[src/rtl/onn_settle_monitor.sv]
// Settle monitor for the 3x5 neuron bank: samples nout once per oscillation period, declares
// convergence or timeout, then shifts the settled pattern out MSB-first over valid/ready.
module onn_settle_monitor #(
    parameter int unsigned N_NEURON       = 15,
    parameter int unsigned STABLE_PERIODS = 4,
    parameter int unsigned MAX_PERIODS    = 200,
    parameter int unsigned CNT_W          = 8
) (
    input  logic                sclk,
    input  logic                re,
    input  logic                start,
    input  logic [N_NEURON-1:0] nout,
    input  logic                phi_to_no,
    input  logic                result_ready,
    output logic                busy,
    output logic                converged,
    output logic                timeout,
    output logic [N_NEURON-1:0] pattern,
    output logic [CNT_W-1:0]    period_count,
    output logic                sdo,
    output logic                sdo_valid,
    output logic                sdo_last
);

    localparam int unsigned MATCH_W = $clog2(STABLE_PERIODS + 1);
    localparam int unsigned IDX_W   = (N_NEURON > 1) ? $clog2(N_NEURON) : 1;

    localparam logic [2:0] IDLE  = 3'd0;
    localparam logic [2:0] WAIT1 = 3'd1;
    localparam logic [2:0] TRACK = 3'd2;
    localparam logic [2:0] SHIFT = 3'd3;
    localparam logic [2:0] HOLD  = 3'd4;

    logic [2:0]          state_q, state_d;
    logic                phi_q;
    logic [N_NEURON-1:0] pattern_q, pattern_d;
    logic [CNT_W-1:0]    count_q, count_d, count_inc;
    logic [MATCH_W-1:0]  match_q, match_d, match_inc;
    logic [IDX_W-1:0]    idx_q, idx_d;
    logic                converged_q, converged_d;
    logic                timeout_q, timeout_d;
    logic                period_event;
    logic                same;

    // A strobe held high for several cycles yields a single period event.
    assign period_event = phi_to_no & ~phi_q;
    assign same         = (nout == pattern_q);
    assign count_inc    = count_q + 1'b1;
    assign match_inc    = match_q + 1'b1;

    always_comb begin
        state_d     = state_q;
        pattern_d   = pattern_q;
        count_d     = count_q;
        match_d     = match_q;
        idx_d       = idx_q;
        converged_d = converged_q;
        timeout_d   = timeout_q;

        // start aborts or re-arms from any state and masks a coincident event.
        if (start) begin
            count_d     = '0;
            match_d     = '0;
            converged_d = 1'b0;
            timeout_d   = 1'b0;
            state_d     = WAIT1;
        end else begin
            case (state_q)
                WAIT1: begin
                    if (period_event) begin
                        pattern_d = nout;
                        count_d   = CNT_W'(1);
                        match_d   = '0;
                        state_d   = TRACK;
                    end
                end
                TRACK: begin
                    if (period_event) begin
                        pattern_d = nout;
                        count_d   = count_inc;
                        match_d   = same ? match_inc : '0;
                        if (same && (match_inc == MATCH_W'(STABLE_PERIODS))) begin
                            converged_d = 1'b1;
                            idx_d       = IDX_W'(N_NEURON - 1);
                            state_d     = SHIFT;
                        end else if (count_inc == CNT_W'(MAX_PERIODS)) begin
                            timeout_d = 1'b1;
                            idx_d     = IDX_W'(N_NEURON - 1);
                            state_d   = SHIFT;
                        end
                    end
                end
                SHIFT: begin
                    if (result_ready) begin
                        if (idx_q == '0) begin
                            state_d = HOLD;
                        end else begin
                            idx_d = idx_q - 1'b1;
                        end
                    end
                end
                default: ;
            endcase
        end
    end

    always_ff @(posedge sclk) begin
        if (re) begin
            state_q     <= IDLE;
            phi_q       <= 1'b0;
            pattern_q   <= '0;
            count_q     <= '0;
            match_q     <= '0;
            idx_q       <= '0;
            converged_q <= 1'b0;
            timeout_q   <= 1'b0;
        end else begin
            state_q     <= state_d;
            phi_q       <= phi_to_no;
            pattern_q   <= pattern_d;
            count_q     <= count_d;
            match_q     <= match_d;
            idx_q       <= idx_d;
            converged_q <= converged_d;
            timeout_q   <= timeout_d;
        end
    end

    always_comb begin
        busy         = (state_q != IDLE) && (state_q != HOLD);
        converged    = converged_q;
        timeout      = timeout_q;
        pattern      = pattern_q;
        period_count = count_q;
        sdo_valid    = (state_q == SHIFT);
        sdo          = sdo_valid & pattern_q[idx_q];
        sdo_last     = sdo_valid & (idx_q == '0);
    end

endmodule

[config.mk]
export PLATFORM = ihp-sg13g2
export DESIGN_NAME = onn_settle_monitor
export DESIGN_NICKNAME = d
export VERILOG_FILES = /design/src/rtl/onn_settle_monitor.sv
export SDC_FILE = /design/constraint.sdc
export NUM_CORES = 1
export LEC_CHECK = 0
export BUFFER_PORTS_ARGS = -buffer_cell sg13g2_buf_4
export CAP_MARGIN = 20
export CORE_MARGIN = 17
export CORE_UTILIZATION = 40
export CTS_CLUSTER_SIZE = 8
export DETAILED_ROUTE_END_ITERATION = 12
export PLACE_DENSITY = 0.65
export SYNTH_ARGS = -nofsm -noshare
export SYNTH_HDL_FRONTEND = slang
export SYNTH_SLANG_ARGS = --single-unit
[constraint.sdc]
create_clock -name sclk -period 1.89 [get_ports sclk]
set_clock_uncertainty 0.2 [all_clocks]
set_input_delay 0.0945 -clock sclk [delete_from_list [all_inputs] [get_ports sclk]]
set_output_delay 0.0945 -clock sclk [all_outputs]
set_load 0.02 [all_outputs]
[ihp-sg13g2_excerpts/config.mk]
# From ihp-sg13g2/config.mk (excerpt)
# The design's config.mk overrides what is set with ?=.
export DONT_USE_CELLS += \
sg13g2_lgcp_1 \
sg13g2_sighold \
sg13g2_slgcp_1 \
sg13g2_dfrbp_2
export MIN_ROUTING_LAYER    ?= Metal2
export MAX_ROUTING_LAYER    ?= Metal5
[ihp-sg13g2_excerpts/tech.lef]
# From ihp-sg13g2/lef/sg13g2_tech.lef (excerpt)
LAYER Metal1
  TYPE ROUTING ;
  DIRECTION HORIZONTAL ;
  PITCH 0.42 ;
  WIDTH 0.16 ;
END Metal1
LAYER Metal2
  TYPE ROUTING ;
  DIRECTION VERTICAL ;
  PITCH 0.48 ;
  WIDTH 0.20 ;
END Metal2
LAYER Metal3
  TYPE ROUTING ;
  DIRECTION HORIZONTAL ;
  PITCH 0.42 ;
  WIDTH 0.20 ;
END Metal3
LAYER Metal4
  TYPE ROUTING ;
  DIRECTION VERTICAL ;
  PITCH 0.48 ;
  WIDTH 0.20 ;
END Metal4
LAYER Metal5
  TYPE ROUTING ;
  DIRECTION HORIZONTAL ;
  PITCH 0.42 ;
  WIDTH 0.20 ;
END Metal5
# From ihp-sg13g2/lef/sg13g2_stdcell.lef (excerpt)
SITE CoreSite
  CLASS CORE ;
  SIZE 0.48 BY 3.78 ;
END CoreSite
[ihp-sg13g2_excerpts/setRC.tcl]
# From ihp-sg13g2/setRC.tcl (excerpt)
# kohm/um and pF/um, for estimates until the routed wires are extracted.
set_layer_rc -layer Metal2 -resistance 2.53519E-03 -capacitance 1.69121E-04
set_layer_rc -layer Metal3 -resistance 1.54329E-03 -capacitance 1.82832E-04
set_layer_rc -layer Metal4 -resistance 6.31424E-04 -capacitance 1.66454E-04
set_layer_rc -layer Metal5 -resistance 6.84051E-04 -capacitance 8.57431E-05
set_wire_rc -signal -resistance 2.07259E-03 -capacitance 1.73072E-04
set_wire_rc -clock -resistance 2.48603E-03 -capacitance 1.44812E-04
[ihp-sg13g2_excerpts/cells.lib]
/* Excerpt of the cell library that the flow read, with its values unchanged. Cells: for some kinds
   of gate, the type with the most total area after synthesis of run 1. Some cells of the worst
   setup path after synthesis of run 1 are included. Delay tables are given for some arcs of that
   path, cut to the rows and columns near its slews and loads. Where several tables fit an arc's
   edges, the slowest sets its delay; tables that set no delay on this path are left out. Other
   cells, attributes and tables are omitted. */
/* ihp-sg13g2/lib/sg13g2_stdcell_typ_1p20V_25C.lib */
library (sg13g2_stdcell_typ_1p20V_25C) {
  delay_model : table_lookup;
  capacitive_load_unit (1,pf);
  leakage_power_unit : "1pW";
  time_unit : "1ns";
  voltage_unit : "1V";
  nom_temperature : 25;
  nom_voltage : 1.2;
  operating_conditions (sg13g2_stdcell_typ_1p20V_25C) {
    process : 1;
    temperature : 25;
    voltage : 1.2;
  }
  lu_table_template (TIMING_DELAY_7x7ds1) {
    variable_1 : input_net_transition;
    variable_2 : total_output_net_capacitance;
  }
  cell (sg13g2_a21oi_1) {
    area : 9.072;
    cell_leakage_power : 114.477;
    pin (Y) {
      direction : "output";
      function : "!((A1*A2)+B1)";
    }
    pin (A1) {
      direction : "input";
      capacitance : 0.00301392;
    }
    pin (A2) {
      direction : "input";
      capacitance : 0.00304949;
    }
    pin (B1) {
      direction : "input";
      capacitance : 0.00287829;
    }
  }
  cell (sg13g2_dfrbpq_1) {
    area : 48.9888;
    cell_leakage_power : 510.516;
    pin (Q) {
      direction : "output";
      function : "IQ";
      timing () {
        related_pin : "CLK";
        timing_sense : non_unate;
        timing_type : rising_edge;
        cell_fall (TIMING_DELAY_7x7ds1) {
          index_1 ("0.0186, 0.0966");
          index_2 ("0.001, 0.0234, 0.039");
          values ( \
            "0.154285, 0.209118, 0.243731", \
            "0.191894, 0.246853, 0.281603" \
          );
        }
      }
    }
    pin (CLK) {
      direction : "input";
      capacitance : 0.00276968;
    }
    pin (D) {
      direction : "input";
      capacitance : 0.00141962;
    }
    pin (RESET_B) {
      direction : "input";
      capacitance : 0.00508666;
    }
    ff (IQ,IQN) {
      clear : "RESET_B'";
      clocked_on : "CLK";
      next_state : "D";
    }
  }
  cell (sg13g2_mux2_1) {
    area : 18.144;
    pin (X) {
      direction : "output";
      function : "(!S*A0)+(S*A1)";
      timing () {
        related_pin : "S";
        timing_sense : negative_unate;
        timing_type : combinational;
        when : "(A0 * !A1)";
        cell_rise (TIMING_DELAY_7x7ds1) {
          index_1 ("0.0186, 0.0966, 0.174");
          index_2 ("0.001, 0.0234, 0.039");
          values ( \
            "0.115562, 0.184804, 0.228487", \
            "0.148863, 0.218209, 0.261906", \
            "0.169573, 0.238893, 0.282511" \
          );
        }
      }
    }
    pin (A0) {
      direction : "input";
      capacitance : 0.00278055;
    }
    pin (A1) {
      direction : "input";
      capacitance : 0.00288461;
    }
    pin (S) {
      direction : "input";
      capacitance : 0.00505031;
    }
  }
  cell (sg13g2_nand2_1) {
    area : 7.2576;
    cell_leakage_power : 81.2456;
    pin (Y) {
      direction : "output";
      function : "!(A*B)";
    }
    pin (A) {
      direction : "input";
      capacitance : 0.00288593;
    }
    pin (B) {
      direction : "input";
      capacitance : 0.00297812;
    }
  }
  cell (sg13g2_nand4_1) {
    area : 10.8864;
    pin (Y) {
      direction : "output";
      function : "!(A*B*C*D)";
      timing () {
        related_pin : "D";
        timing_sense : negative_unate;
        timing_type : combinational;
        cell_fall (TIMING_DELAY_7x7ds1) {
          index_1 ("0.0186, 0.0966");
          index_2 ("0.001, 0.0234, 0.039");
          values ( \
            "0.0829563, 0.26089, 0.383439", \
            "0.108794, 0.289985, 0.412895" \
          );
        }
      }
    }
    pin (A) {
      direction : "input";
      capacitance : 0.00287103;
    }
    pin (B) {
      direction : "input";
      capacitance : 0.00301034;
    }
    pin (C) {
      direction : "input";
      capacitance : 0.00302907;
    }
    pin (D) {
      direction : "input";
      capacitance : 0.00299934;
    }
  }
  cell (sg13g2_nor2_1) {
    area : 7.2576;
    cell_leakage_power : 82.9235;
    pin (Y) {
      direction : "output";
      function : "!(A+B)";
    }
    pin (A) {
      direction : "input";
      capacitance : 0.00304068;
    }
    pin (B) {
      direction : "input";
      capacitance : 0.00291906;
    }
  }
  cell (sg13g2_nor4_2) {
    area : 21.7728;
    pin (Y) {
      direction : "output";
      function : "!(A+B+C+D)";
      timing () {
        related_pin : "A";
        timing_sense : negative_unate;
        timing_type : combinational;
        cell_rise (TIMING_DELAY_7x7ds1) {
          index_1 ("0.0186, 0.0966");
          index_2 ("0.001, 0.0468, 0.078");
          values ( \
            "0.111204, 0.386114, 0.570494", \
            "0.13666, 0.41212, 0.597162" \
          );
        }
      }
    }
    pin (A) {
      direction : "input";
      capacitance : 0.00575888;
    }
    pin (B) {
      direction : "input";
      capacitance : 0.00571716;
    }
    pin (C) {
      direction : "input";
      capacitance : 0.00567206;
    }
    pin (D) {
      direction : "input";
      capacitance : 0.00553397;
    }
  }
  cell (sg13g2_o21ai_1) {
    area : 9.072;
    pin (Y) {
      direction : "output";
      function : "!((A1+A2)*B1)";
      timing () {
        related_pin : "A1";
        timing_sense : negative_unate;
        timing_type : combinational;
        cell_rise (TIMING_DELAY_7x7ds1) {
          index_1 ("0.0966, 0.174, 0.3294, 0.6408");
          index_2 ("0.001, 0.0234");
          values ( \
            "0.0953483, 0.256032", \
            "0.113884, 0.283765", \
            "0.14018, 0.334521", \
            "0.177062, 0.419033" \
          );
        }
      }
    }
    pin (A1) {
      direction : "input";
      capacitance : 0.00337155;
    }
    pin (A2) {
      direction : "input";
      capacitance : 0.0033406;
    }
    pin (B1) {
      direction : "input";
      capacitance : 0.00320963;
    }
  }
  cell (sg13g2_xor2_1) {
    area : 14.5152;
    cell_leakage_power : 184.817;
    pin (X) {
      direction : "output";
      function : "(A^B)";
      timing () {
        related_pin : "A";
        timing_sense : positive_unate;
        timing_type : combinational;
        when : "!B";
        cell_fall (TIMING_DELAY_7x7ds1) {
          index_1 ("0.0186, 0.0966, 0.174");
          index_2 ("0.001, 0.0234");
          values ( \
            "0.0876569, 0.14919", \
            "0.116582, 0.179129", \
            "0.136023, 0.200303" \
          );
        }
      }
    }
    pin (A) {
      direction : "input";
      capacitance : 0.00574527;
    }
    pin (B) {
      direction : "input";
      capacitance : 0.00513561;
    }
  }
}
* Use of the excerpt's cells after synthesis of run 1 *
cells by type
  library cell      number  area (µm²)
  dfrbpq_1          36      1763.6
  nand2_1           40      290.3
  xor2_1            19      275.8
  a21oi_1           25      226.8
  nor2_1            17      123.4
  o21ai_1           8       72.6
  nor4_2            3       65.3
  mux2_1            3       54.4
  nand4_1           4       43.5
  other types (17)  77      798.3
  total             232     3714.1

* Cell delays on the worst setup path before layout of run 1 *
No wires, ideal clock.

start of the path
  path type = flip-flop to flip-flop
  launch clock arrival = 0.0000 ns

arc by arc
  library cell  pins      edge in and out  input slew (ns)  fanout  load (pF)  arc delay (ns)
  dfrbpq_1      CLK to Q  rise to fall     0.0000           4       0.0313     0.2177
  xor2_1        A to X    fall to fall     0.1022           1       0.0058     0.1315
  nor4_2        A to Y    fall to rise     0.0666           1       0.0031     0.1396
  nand4_1       D to Y    rise to fall     0.0929           5       0.0150     0.2209
  o21ai_1       A1 to Y   fall to rise     0.2012           6       0.0180     0.2506
  nand4_1       C to Y    rise to fall     0.2209           1       0.0050     0.1659
  mux2_1        S to X    fall to rise     0.1092           1       0.0014     0.1535

end of the path
  arrival time = 1.2797 ns
  required time = 1.5720 ns
  path slack = 0.2923 ns

==> run_results.csv, run 1 <==
group,metric,value,unit
final_layout,area_growth,39.0,%
timing,fin_crit_sh,0.881,
floorplan,n_tap_cell,0,
synth,avgSynthCellArea,16.0,um^2
drt,drc,0,
timing,fin_ws,0.226,ns
critical_path,cp-end-kind,"flop",
critical_path,worstPathRequired,1.79,ns
final_layout,antenna_cells,0,
timing,finalHoldViolations,0,
clock_network,cts_made_buffers,9,
power_and_ir_drop,p_total,1560,uW
timing,finalSetupViolCount,0,
grt,use_metal3,0.0984,
synth,synth.top_cell.area_share,0.475,
final_layout,final_common_cell,"buf_4",
final_layout,finalCoreUtilization,0.593,
timing,worstMarginPinSlew,0.230,ns
grt,use_metal4,0,
timing,relSlewSlack,0.908,
floorplan,die-area,17000,um^2
grt,first_global_vias,1952,
flow_run,maxCapViolations,0,
synth,synth_comb_area_leader,"simple AND/OR/NAND/NOR gates",
drt,vias_per_cell,5.28,
clock_network,postCtsHoldBufs,19,
timing,fmax,601,MHz
grt,grt.total_usage,0.0651,
critical_path,worstPathArrival,1.57,ns
synth,synthDistinctLibCells,26,
critical_path,worst-setup-path-type,"input pin to flop",
timing,drv_fanout,0,
final_layout,drive_gt1_frac,0.170,
clock_network,cts_sinks,36,
clock_network,postCtsSetupBuffers,0,
grt,grt_pass1_wl,12300,um
synth,yosysTopAreaCell,"dfrbpq_1",
grt,grt_max_degree,9,
critical_path,cp_max_fo,5,
grt,metal2_usage,0.172,
grt,grt_overflow_total,0,
timing,rsz0062_at_grt,"false",
clock_network,clockRootBuffer,"buf_4",
power_and_ir_drop,vdd_drop_max,3.30,mV
synth,synth-simple-area-share,0.251,
status,status,"finished clean",
synth,ys_warn_count,1,
power_and_ir_drop,leakagePower,0.252,uW
worst_hold_path,hold_path.class,"flop to flop",
synth,netlist_instances,232,
timing,slew_viol_final,0,
drt,drtPass1Iterations,4,
final_layout,layout_common_cells,"buf_4 (57), nand2_1 (40), dfrbpq_1 (36), tiehi (36), a21oi_1 (25)",
clock_network,cts_tree,"built",
drt,vias,1857,
critical_path,startpoint_type,"input pin",
floorplan,pin_count,49,
placed_design,place_ws,0.332,ns
clock_network,path_clk_slew,0.04,ns
floorplan,die_w,130,um
drt,postRouteAntennaNets,0,
floorplan,fp-row-count,24,
synth,synth_flop_cell,"dfrbpq_1",
timing,period_needed,1.66,ns
timing,setup_tns,0,ns
drt,postRouteWirelength,7680,um
synth,syn_area,3710,um^2
synth,ys_ff_latch,36,
power_and_ir_drop,power.density,302,nW/um^2
synth,synth_xor_area_frac,0.0899,
final_layout,finalNetCount,370,
grt,antenna_found_initial,0,
synth,synth_compound_area_frac,0.0992,
final_layout,fillCellCount,467,
drt,wire_per_inst,21.8,um
placed_design,place.detailed.hpwl,5950,um
floorplan,start_util,0.426,
placed_design,gp_congestion,0.471,
floorplan,fp.dieH,130,um
timing,fin_hold_ws,0.0877,ns
grt,busiest_layer,"Metal2",
floorplan,core,8710,um^2
synth,muxShareOfSynthArea,0.0454,
synth,yosys-top-cells-area,"dfrbpq_1 (47%), nand2_1 (7.8%), xor2_1 (7.4%)",
clock_network,worstSkewPairLatency,0.22,ns
placed_design,io_buffers,48,
clock_network,h-tree-depth,3,
drt,drt_iter0_drc,102,
clock_network,cts_buffer_depth,2,
synth,ys_seq_area_frac,0.475,
clock_network,cts_resized,0,
## area by class of cell
cell class                      count  area (um^2)  area share
Sequential cell                    36         1760       0.342
Inverter                           11         59.9      0.0116
Multi-Input combinational cell    173         1800       0.349
Timing Repair Buffer               83         1120       0.217
Clock inverter                      4         21.8     0.00422
Tie cell                           36          261      0.0506
Clock buffer                        9          131      0.0253
## critical path, cell delays in order
cell,delay [ns]
dlygate4sd3_1,0.36
buf_4,0.08
xor2_1,0.10
nor4_2,0.17
nand4_1,0.20
o21ai_1,0.17
buf_1,0.16
nand4_1,0.14
a21oi_1,0.08
## worst paths after layout
path / startpoint / to / slack [ns] / depth (start not counted)
worst max-delay path: nout[11] / idx_q[3] / 0.23 / 9
worst min-delay path: converged / converged / 0.09 / 2
worst max register to register: pattern[11] / idx_q[3] / 0.30 / 7
worst min register to register: converged / converged / 0.09 / 2
## per-stage QoR
| step | cells | instance area, um^2 |
|---|---|---|
| 2_1_floorplan | 267 | 3970 |
| 4_1_cts | 352 | 5160 |
| 5_1_grt | 352 | 5160 |
| 3_3_place_gp | 320 | 4700 |
| 6_report | 352 | 5160 |
| 3_5_place_dp | 320 | 4700 |
## where the power goes
part / internal [uW] / total [uW] / switching, uW
Clock: 181 / 363 / 182
Combinational: 75.4 / 144 / 68.5
Sequential: 1040 / 1050 / 10.1
## sequential cells by signal, summed over array words and instances, names as in the netlist
register and cells:
match_q 3, period_count 8, timeout 1, idx_q 4
state_q 3, converged 1, pattern 15, phi_q 1
## cell usage after synthesis (3+ instances only)
master,instances
a221oi_1,3
inv_1,11
o21ai_1,8
a21oi_1,25
xor2_1,19
nor4_1,4
mux4_1,3
nand2b_1,9
buf_1,11
nand3_1,5
mux2_1,3
xnor2_1,4
nor4_2,3
nand2_1,40
nand4_1,4
nor3_1,9
dfrbpq_1,36
nor2b_1,4
nor2_1,17
or2_1,4
## per-layer routing
| layer | vias up | wire length, um |
|---|---|---|
| Metal4 | 0 | 102 |
| Metal3 | 19 | 3190 |
| Metal2 | 818 | 4390 |
| Metal1 | 1020 | - |
| Metal5 | - | 0 |
## logic make-up after synthesis
family,Yosys count
compound gates,38
mux,6
buf+inv,22
simple gates,106
other cells,1
flops,36
xor+xnor,23
Note: power is estimated with default switching activity, not from simulation.
==> inputs of run 2 (changes only) <==
--- a/config.mk
+++ b/config.mk
@@ -8,10 +8,12 @@
 export BUFFER_PORTS_ARGS = -buffer_cell sg13g2_buf_4
 export CAP_MARGIN = 20
 export CORE_MARGIN = 17
-export CORE_UTILIZATION = 40
+export CORE_UTILIZATION = 55
 export CTS_CLUSTER_SIZE = 8
 export DETAILED_ROUTE_END_ITERATION = 12
-export PLACE_DENSITY = 0.65
+export PLACE_DENSITY = 0.85
+export RECOVER_POWER = 50
 export SYNTH_ARGS = -nofsm -noshare
 export SYNTH_HDL_FRONTEND = slang
 export SYNTH_SLANG_ARGS = --single-unit
+export TNS_END_PERCENT = 50
==> run 2 against run 1 <==
  * Non-clock buffer count increased by 6
  * Sequential power about the same
  * Setup slack got worse by 0.14 ns
  * Count of clock-buffer cells in the layout unchanged
  * Clock power increased by 1%
  * Flip-flop and latch count unchanged
  * Sequential share of layout area increased by 0.52 points
  * Largest cell class unchanged
  * Highest routed layer unchanged
==> run_results.csv, run 2 (synthesis results as in run 1) <==
group,metric,value,unit
drt,drtPass1Iterations,4,
critical_path,startpoint_type,"input pin",
final_layout,finalNetCount,376,
drt,postRouteAntennaNets,0,
timing,finalHoldViolations,0,
critical_path,worst_path_max_delay_cell,"dlygate4sd3_1",
status,status,"finished clean",
placed_design,postPlaceCellArea,4700,um^2
floorplan,fp-row-count,21,
grt,grt_overflow_total,0,
grt,first_global_vias,2093,
placed_design,place.detailed.hpwl,6010,um
drt,drc,0,
final_layout,largest_register_ffs,15,
clock_network,worstSkewPairLatency,0.23,ns
timing,fmax,553,MHz
timing,fin_crit_sh,0.957,
final_layout,final_cells,358,
critical_path,worst-setup-path-type,"input pin to flop",
grt,grt.total_usage,0.0925,
clock_network,cts_sinks,36,
clock_network,clockRootBuffer,"buf_4",
placed_design,place_ws,0.273,ns
drt,postRouteWirelength,8590,um
final_layout,antenna_cells,0,
floorplan,fp.dieH,116,um
clock_network,path_clk_slew,0.04,ns
final_layout,drive_gt1_frac,0.109,
clock_network,h-tree-depth,3,
critical_path,cpPeakStageDelay,0.40,ns
floorplan,core,6480,um^2
critical_path,worstPathArrival,1.72,ns
timing,worstMarginPinSlew,0.420,ns
clock_network,cts_tree,"built",
clock_network,cts_buffer_depth,2,
timing,drv_fanout,0,
timing,relSlewSlack,0.832,
timing,period_needed,1.81,ns
floorplan,n_tap_cell,0,
placed_design,dp.cells,320,
floorplan,pin_count,49,
drt,drt_iter0_drc,135,
final_layout,area_growth,36.9,%
timing,rsz0062_at_grt,"true",
power_and_ir_drop,vdd_drop_max,2.90,mV
placed_design,gp_congestion,0.484,
drt,wire_per_inst,24.0,um
drt,vias_per_cell,5.66,
floorplan,die_w,116,um
timing,fin_ws,0.0814,ns
timing,slew_viol_final,0,
grt,antenna_found_initial,0,
floorplan,die-area,13500,um^2
final_layout,final_area,5090,um^2
floorplan,start_util,0.573,
critical_path,worstPathRequired,1.80,ns
timing,finalSetupViolCount,0,
worst_hold_path,hold_path.class,"flop to flop",
grt,grt_max_degree,9,
critical_path,cp-end-kind,"flop",
critical_path,worstPathCellList,"dlygate4sd3_1 -> buf_4 -> nand2b_1 -> nor3_1 -> nand2b_1 -> buf_1 -> nand2_1 -> a21oi_1 -> dlygate4sd3_1",
drt,vias,2026,
placed_design,io_buffers,48,
power_and_ir_drop,power.density,308,nW/um^2
grt,grt_pass1_wl,13700,um
power_and_ir_drop,leakagePower,0.119,uW
critical_path,cp_max_fo,6,
flow_run,maxCapViolations,0,
final_layout,layout_common_cells,"nand2_1 (40), buf_1 (40), dfrbpq_1 (36), tiehi (36), buf_4 (35)",
clock_network,cts_made_buffers,9,
timing,setup_tns,0,ns
## run 2: cell count changes in the layout (fill, tap and decap cells not counted)
cell,delta
buf_1,+24
buf_4,-22
dlygate4sd3_1,+4
or3_1,-1
or3_2,+1
## run 2: final timing paths
path              start         end  slack (ns)  cells after the start
max           phi_to_no  pattern[7]        0.08                      9
min           converged   converged        0.09                      2
max reg2reg  state_q[1]  pattern[7]        0.13                      7
min reg2reg   converged   converged        0.09                      2
## run 2: power by group
| part | internal [uW] | total, uW | switching [uW] |
|---|---|---|---|
| sequential | 1040 | 1050 | 9.75 |
| combinational | 74.4 | 147 | 72.7 |
| clock | 181 | 367 | 186 |
## run 2: through the flow
step,hold slack (ns),total power (uW),util
floorplan,-0.0154,1130,-
global placement,0.0564,1180,0.726
detailed placement,0.0567,1180,0.726
CTS,0.0927,1570,0.807
global route,0.114,1620,0.785
finish,0.0859,1570,0.785
## run 2: worst max-delay path, delay by kind of cell
family / cells / cell delay [ns]
AOI/OAI and AO/OA: 1 / 0.08
buffers and inverters: 4 / 1.02
and+or+nand+nor: 4 / 0.51
## run 2: area by class of cell
cell class	instances	area (um^2)
multi-input cells	173	1810
repair buffers	89	1040
fillers	283	1390
clock buffers	9	131
inverters	11	59.9
tie cells	36	261
clock inverters	4	21.8
flip-flops and latches	36	1760
## run 2: per-layer routing
layer	GRT usage	routed length, um	vias to the layer above
Metal1	-	-	1033
Metal2	0.260	4710	929
Metal3	0.125	3330	64
Metal4	0.00458	546	0
Metal5	0	0	-
## run 2: timing repair
action,4_1_cts,5_1_grt
setup buffers,0,2
hold buffers,23,0
resized for setup,0,3
setup endpoints to repair,0,4
hold endpoints to repair,21,0
==> inputs of run 3 (changes only) <==
--- a/config.mk
+++ b/config.mk
@@ -9,6 +9,7 @@
 export CAP_MARGIN = 20
 export CORE_MARGIN = 17
 export CORE_UTILIZATION = 55
+export CTS_BUF_LIST = sg13g2_buf_16
 export CTS_CLUSTER_SIZE = 8
 export DETAILED_ROUTE_END_ITERATION = 12
 export PLACE_DENSITY = 0.85
==> run 3 against run 2 <==
  * Die area stayed put
  * Setup slack better by 0.046 ns
  * Register-to-register slack better by 0.13 ns
  * Combinational power is 6% lower
  * Power is 38% higher
  * Final cell count is 1.4% lower
  * Critical path depth is 1 lower
  * Largest cell class unchanged
==> run_results.csv, run 3 (synthesis results as in run 1) <==
group,metric,value,unit
status,status,"finished clean",
timing,relSlewSlack,0.825,
timing,fin_ws,0.127,ns
clock_network,h-tree-depth,3,
power_and_ir_drop,leakagePower,0.117,uW
critical_path,reg2reg_depth,6,
worst_hold_path,min_path_cells,3,
timing,drv_fanout,0,
grt,antenna_found_initial,0,
drt,vias_per_cell,5.73,
timing,worstMarginPinSlew,0.438,ns
worst_hold_path,worstHoldStart,"re",
final_layout,largest_register_ffs,15,
clock_network,cts_sinks,36,
flow_run,maxCapViolations,0,
critical_path,startpoint_type,"input pin",
placed_design,place.detailed.hpwl,6010,um
timing,finalSetupViolCount,0,
drt,drt_iter0_drc,119,
final_layout,final_common_cell,"buf_1",
critical_path,worst-setup-path-type,"input pin to flop",
clock_network,cts_buffer_depth,2,
timing,fmax,567,MHz
timing,fin_crit_sh,0.933,
grt,grt.total_usage,0.0894,
placed_design,gp_congestion,0.484,
floorplan,die_w,116,um
critical_path,worstPathArrival,1.60,ns
drt,drc,0,
drt,postRouteWirelength,8470,um
timing,slew_viol_final,0,
clock_network,cts_made_buffers,9,
floorplan,start_util,0.573,
grt,grt_pass1_wl,13400,um
critical_path,cp_max_fo,4,
drt,drtPass1Iterations,4,
drt,wire_per_inst,24.0,um
final_layout,layout_common_cells,"buf_1 (46), nand2_1 (40), dfrbpq_1 (36), tiehi (36), a21oi_1 (25)",
critical_path,worstPathRequired,1.73,ns
floorplan,fp.dieH,116,um
final_layout,area_growth,40.8,%
placed_design,dp.cells,320,
worst_hold_path,holdPathEnd,"idx_q[3]",
timing,period_needed,1.76,ns
grt,grt_max_degree,9,
drt,vias,2022,
final_layout,drive_gt1_frac,0.0935,
placed_design,io_buffers,48,
timing,finalHoldViolations,0,
critical_path,r2r_setup_slack,0.26,ns
drt,postRouteAntennaNets,0,
final_layout,finalCoreUtilization,0.807,
final_layout,finalNetCount,371,
clock_network,cts_resized,0,
grt,first_global_vias,2068,
grt,grt_overflow_total,0,
worst_hold_path,hold_path.class,"input pin to flop",
drt,metal2_length,4760,um
critical_path,timing.rr.end,"period_count[7]",
power_and_ir_drop,vdd_drop_max,6.39,mV
floorplan,n_tap_cell,0,
power_and_ir_drop,power.density,413,nW/um^2
clock_network,clockRootBuffer,"buf_16",
floorplan,pin_count,49,
clock_network,path_clk_slew,0.02,ns
drt,wl_metal4,357,um
critical_path,cp-end-kind,"flop",
floorplan,core,6480,um^2
floorplan,die-area,13500,um^2
final_layout,antenna_cells,0,
final_layout,final_cells,353,
critical_path,reg2reg_from,"state_q[1]",
drt,highest_layer,"Metal5",
clock_network,cts_tree,"built",
placed_design,place_ws,0.273,ns
drt,wl_metal3,3320,um
timing,rsz0062_at_grt,"false",
floorplan,fp-row-count,21,
timing,fin_hold_ws,0.0259,ns
clock_network,worstSkewPairLatency,0.16,ns
timing,setup_tns,0,ns
-- run 3: area by class of cell --
cell class                      instances  area (um^2)
Clock buffer                            9          408
Clock inverter                          4         21.8
Fill cell                             263         1250
Inverter                               11         59.9
Multi-Input combinational cell        173         1800
Sequential cell                        36         1760
Tie cell                               36          261
Timing Repair Buffer                   84          911
-- run 3: worst max-delay path by stage --
stage	startpoint	end	depth (start not counted)	slack (ns)
global route	phi_to_no	period_count[7]	8	0.02
detailed placement	pattern[4]	idx_q[3]	7	0.27
CTS	nout[10]	idx_q[3]	9	0.09
floorplan	pattern[11]	idx_q[0]	6	0.29
global placement	pattern[5]	idx_q[3]	7	0.33
finish	phi_to_no	period_count[7]	8	0.13
-- run 3: layer usage --
metal	vias to the layer above	global-route usage
Metal4	4	0
Metal1	1021	-
Metal5	-	0
Metal3	75	0.125
Metal2	922	0.250
-- run 3: report_power, final --
group	internal [uW]	total [uW]	switching [uW]
registers	1050	1060	9.46
clock network	697	964	267
logic	66.6	138	71.5
total	1810	2160	348
-- run 3: critical path: stages --
cell           delay [ns]
dlygate4sd3_1        0.35
buf_4                0.09
nand2b_1             0.12
nor4_1               0.40
nand4_1              0.28
nor2_1               0.11
xnor2_1              0.11
nor2_1               0.04
-- run 3: what timing repair did --
action	4_1_cts	5_1_grt
hold endpoints to repair	17	0
setup buffers	0	3
hold buffers	17	0
endpoints found under the setup margin	0	6
-- run 3: stage by stage --
stage,instance area [um^2],power [uW]
after CTS,5410,2170
after floorplan,3970,1130
after global routing,5230,2210
after global placement,4700,1180
final,5230,2160
after detailed placement,4700,1180
